--- src/rtl/crc_receiver.sv ---
// Receive-side CRC-4 (x^4+x+1) checker and single-bit corrector for 15-bit frames.
// Syndrome is computed serially MSB first; a nonzero syndrome is located by stepping x^idx mod g.
module crc_receiver (
  input  logic        clk,
  input  logic        reset,
  input  logic [14:0] data_in,
  input  logic        in_valid,
  output logic        in_ready,
  output logic [10:0] data_out,
  output logic [3:0]  syndrome,
  output logic        crc_ok,
  output logic        corrected,
  output logic [3:0]  err_pos,
  output logic        out_valid,
  input  logic        out_ready,
  output logic [7:0]  err_count
);

  typedef enum logic [1:0] {IDLE, CALC, LOCATE, OUT} state_t;

  state_t      state;
  logic [14:0] frame;
  logic [3:0]  rem;
  logic [3:0]  syn;
  logic [3:0]  t;
  logic [3:0]  cnt;
  logic [3:0]  idx;

  logic        bit_in;
  logic [3:0]  rem_next;
  logic [3:0]  t_next;
  logic [14:0] fixed;

  always_comb begin
    bit_in   = frame[4'd14 - cnt];
    rem_next = {rem[2:0], bit_in} ^ (rem[3] ? 4'b0011 : 4'b0000);
    t_next   = {t[2:0], 1'b0} ^ (t[3] ? 4'b0011 : 4'b0000);
    fixed    = frame ^ (15'd1 << idx);
  end

  // in_ready is combinational so it is low during reset and high right after release.
  assign in_ready = (state == IDLE) && !reset;

  always_ff @(posedge clk or posedge reset) begin
    if (reset) begin
      state     <= IDLE;
      frame     <= '0;
      rem       <= '0;
      syn       <= '0;
      t         <= '0;
      cnt       <= '0;
      idx       <= '0;
      data_out  <= '0;
      syndrome  <= '0;
      crc_ok    <= 1'b0;
      corrected <= 1'b0;
      err_pos   <= '0;
      out_valid <= 1'b0;
      err_count <= '0;
    end else begin
      case (state)
        IDLE: begin
          if (in_valid) begin
            frame <= data_in;
            rem   <= '0;
            cnt   <= '0;
            state <= CALC;
          end
        end

        CALC: begin
          rem <= rem_next;
          cnt <= cnt + 4'd1;
          if (cnt == 4'd14) begin
            if (rem_next == 4'd0) begin
              data_out  <= frame[14:4];
              syndrome  <= 4'd0;
              crc_ok    <= 1'b1;
              corrected <= 1'b0;
              err_pos   <= 4'd0;
              out_valid <= 1'b1;
              state     <= OUT;
            end else begin
              syn   <= rem_next;
              t     <= 4'b0001;
              idx   <= 4'd0;
              state <= LOCATE;
            end
          end
        end

        LOCATE: begin
          if (t == syn) begin
            frame     <= fixed;
            data_out  <= fixed[14:4];
            syndrome  <= syn;
            crc_ok    <= 1'b0;
            corrected <= 1'b1;
            err_pos   <= idx;
            out_valid <= 1'b1;
            if (err_count != 8'hFF) err_count <= err_count + 8'd1;
            state     <= OUT;
          end else if (idx == 4'd14) begin
            // Unreachable with a primitive generator; emit uncorrected rather than spin.
            data_out  <= frame[14:4];
            syndrome  <= syn;
            crc_ok    <= 1'b0;
            corrected <= 1'b0;
            err_pos   <= 4'd0;
            out_valid <= 1'b1;
            state     <= OUT;
          end else begin
            t   <= t_next;
            idx <= idx + 4'd1;
          end
        end

        OUT: begin
          if (out_ready) begin
            out_valid <= 1'b0;
            state     <= IDLE;
          end
        end

        default: state <= IDLE;
      endcase
    end
  end

endmodule

--- config.mk ---
export PLATFORM = asap7
export DESIGN_NAME = crc_receiver
export DESIGN_NICKNAME = d
export VERILOG_FILES = /design/src/rtl/crc_receiver.sv
export SDC_FILE = /design/constraint.sdc
export NUM_CORES = 1
export LEC_CHECK = 0
export BUFFER_PORTS_ARGS = -buffer_cell BUFx2_ASAP7_75t_R
export CORE_ASPECT_RATIO = 0.9
export CORE_MARGIN = 3
export CORE_UTILIZATION = 51
export CORNER = BC
export CTS_CLUSTER_SIZE = 25
export DETAILED_ROUTE_END_ITERATION = 8
export HOLD_SLACK_MARGIN = 10.0
export PLACE_DENSITY = 0.78
export SYNTH_ARGS = -nofsm -noshare
export SYNTH_HDL_FRONTEND = slang
export SYNTH_SLANG_ARGS = --single-unit
--- constraint.sdc ---
# times in ps, capacitances in fF
create_clock -name clk -period 780 [get_ports clk]
set_clock_uncertainty 20 [all_clocks]
set_input_delay 156 -clock clk [delete_from_list [all_inputs] [get_ports clk]]
set_output_delay 156 -clock clk [all_outputs]
set_load 0.5 [all_outputs]
==> results.txt <==
----------------------------------------------------
[CTS]
  Clock tree from TritonCTS ... built
  Number of gates resized after cts ... 0
  Number of buffers created by CTS ... 9
  Clock root cell ... BUFx4
  Clock latency at the later pin of the worst-skew pair ... 49 ps
  Post-cts hold buffer count ... 0
  H-tree level count ... 3
  CTS max path bufs ... 2
  Clock-pin slew on the worst setup and hold paths ... 17 ps
  Clock sink total ... 67
  Post-CTS setup-driven buffer insertion count ... 0

[Die]
  Height of the die ... 16.2 µm
  FP Rows ... 36
  Horiz. Die Dim ... 17.3 µm
  Floorplan core area ... 110 µm²
  Area of the die ... 281 µm²
  I/O pin cnt ... 50
  Starting Density ... 0.537

[Pwr]
  Maximum vdd drop ... 4.66 mV
  Power dissipated by switching net loads ... 0.250 mW
  Switching part of the total ... 0.388
  Seq pwr share ... 0.379
  Relative contribution of the clock network to total power ... 0.162
  Power Internal ... 0.395 mW
  Power share of the combinational group ... 0.458
  Sum of internal, switching and leakage power ... 0.645 mW
  Leakage ... 32.0 nW
  Power density over cell area ... 9610 nW/µm²

[Critical path]
  Worst reg2reg setup slack ... 425 ps
  Critical path type ... in -> out
  Nature of the critical path startpoint ... input pin
  Critical path arrival ... 260 ps
  Data required time of the worst path ... 604 ps
  Crit end category ... output port
  Crit Path Max Fanout ... 32

[Timing]
  Final-report hold violation count ... 0
  Final count of pins violating max slew ... 0
  Sum of negative setup slack ... 0 ps
  Worst-margin pin slew ... 212 ps
  Share of the clock period used by the worst path after layout ... 0.559
  Smallest hold slack ... 18.9 ps
  Final setup violating endpoints ... 0
  Unrepaired setup endpoints after global routing ... no
  Worst setup slack after layout ... 344 ps
  Fmax ... 2.29 GHz
  Relative max-transition margin ... 0.337
  Crit path time final ... 436 ps

[GRT]
  Via count of the first global-routing pass ... 3729
  GR Util All Layers ... 0.0535
  Global-route wire length before repair ... 1960 µm
  Pin count of the biggest net entering global routing ... 38
  GRT overflow ... 0

[Cells and area]
  Number of fill cells in the layout ... 588
  Share of the core filled with cells in the final layout ... 0.612
  Final cell count without fillers ... 585
  Design Area, Final ... 67.1 µm²
  Ratio of cells with drive above 1 in the final layout ... 0.300
  Final #Nets ... 527
  # diodes ... 0
  Area growth, synth to finish ... 13.9%

[Detailed routing]
  Number of DRC violations after detailed-routing iteration 0 ... 126
  First-pass iteration count of the detailed router ... 3
  DRC Markers ... 0
  Total via count in the routed design ... 4186
  Per-cell routed wire length ... 2.12 µm
  Detailed-route wire length ... 1240 µm
  Average vias per placed instance ... 7.16
  Antenna Nets Post-Route ... 0

[Run status]
  Result of the run ... finished, final reports clean

[Placed design]
  RD Place Congestion ... 0.560
  Post-detailed-placement cell area ... 65.2 µm²
  Number of placed instances, taps included ... 569
  Hpwl dp ... 916 µm
  Pre-CTS WS ... 349 ps
  Port Buffer Count ... 49

[Logic synthesis]
  Number of standard cells after synthesis ... 409
  Fraction of the yosys area taken by sequential cells ... 0.431
  Count of warnings emitted by yosys ... 1
  Synthesized flop and latch total ... 67
  Proportion of netlist area held by the largest area contributor ... 0.431
  Cell type with the largest total area after synthesis ... DFFASRHQNx1
  Distinct cell type count after synthesis ... 32
  Mean instance size in the synthesized netlist ... 0.144 µm²
  Cell types occupying the most area after synthesis ... DFFASRHQNx1 43%, AO21x1 8.0%, XNOR2x2 6.5%
  Synthesized area ... 58.9 µm²

[Job]
  Maximum Capacitance Violations ... 0

[Worst hold path]
  Worst min path class ... reg -> reg

----------------------------------------------------
-- cells in the final DEF (no fill, tap or decap), drive strengths merged --
master,count
INV,49
OA211,5
AND3,19
XNOR2,24
AND4,11
BUF,64
AO22,11
AND2,30
AO31,1
OR3,7
NAND3,1
AO21,54
XOR2,1
OAI22,22
OR2,6
AOI211,1
AOI221,1
OAI21,6
NOR2,11
OA22,1
DFFASRHQN,67
NAND2,18
AO32,6
TIEHI,67
AOI21,22
OR4,3
OA21,5
-- cells by family after synthesis --
kind of cell	count (synthesis)	synth area share
xor+xnor	25	0.0681
simple gates	106	0.163
compound gates	135	0.261
flops	67	0.431
other cells	1	0.000743
buf+inv	75	0.0758
-- power by group through the flow --
stage	sequential (mW)	clock (mW)	combinational, mW
after floorplan	0.226	0	0.279
after global placement	0.246	0	0.293
after detailed placement	0.247	0	0.297
after CTS	0.244	0.105	0.297
after global routing	0.249	0.109	0.312
final	0.245	0.105	0.296
-- worst max-delay path, cell delays in order --
cell    delay [ps]
BUFx2           11
INVx2           32
AND2x2          33
BUFx2           13
-- final timing paths --
path | start | to | depth (start not counted)
min reg2reg | corrected | corrected | 1
min in group asynchronous | reset | syndrome[0] | 2
min | corrected | corrected | 1
max in group asynchronous | reset | err_count[2] | 3
max | reset | in_ready | 4
max reg2reg | state[1] | frame[4] | 7
-- sequential cells by signal (all words and copies together) (netlist names) --
signal,cells
syndrome,4
crc_ok,1
err_count,8
state,2
t,4
err_pos,4
cnt,4
rem,4
corrected,1
frame,15
syn,4
out_valid,1
data_out,11
idx,4
-- final cells by class --
class	instances	area [µm²]	area share
repair buffers	50	3.66	0.0545
well taps	72	2.10	0.0313
clock inverters	2	0.190	0.00282
clock buffers	14	1.75	0.0261
multi-input cells	266	29.0	0.432
flip-flops and latches	67	25.4	0.379
inverters	47	2.08	0.0311
tie cells	67	2.93	0.0437
-- cell usage after synthesis --
| library cell | n |
|---|---|
| AND2x2 | 30 |
| OR3x1 | 6 |
| OR4x1 | 3 |
| BUFx2 | 20 |
| INVx2 | 1 |
| OAI22x1 | 22 |
| AO22x2 | 11 |
| NOR2x1 | 11 |
| AND3x1 | 19 |
| AO21x1 | 54 |
| OR3x2 | 1 |
| AOI21x1 | 22 |
| NAND2x1 | 17 |
| AO32x1 | 6 |
| NAND3x1 | 1 |
| OAI21x1 | 6 |
| NAND2x2 | 1 |
| AOI221x1 | 1 |
| XNOR2x2 | 24 |
| AO31x2 | 1 |
| BUFx3 | 4 |
| INVx1 | 46 |
| OR2x2 | 6 |
| OA21x2 | 5 |
| BUFx6f | 4 |
| OA211x2 | 5 |
| AOI211x1 | 1 |
| OA22x2 | 1 |
| DFFASRHQNx1 | 67 |
| XOR2x2 | 1 |
| AND4x1 | 11 |
| TIEHIx1 | 1 |
-- per-layer routing --
metal | wire [µm] | global-route usage
M7 | 0 | 0
M4 | 144 | 0.0257
M6 | 0 | 0
M3 | 621 | 0.104
M5 | 30 | 0.0106
M2 | 442 | 0.120
Power figures use the tool's default switching activity.
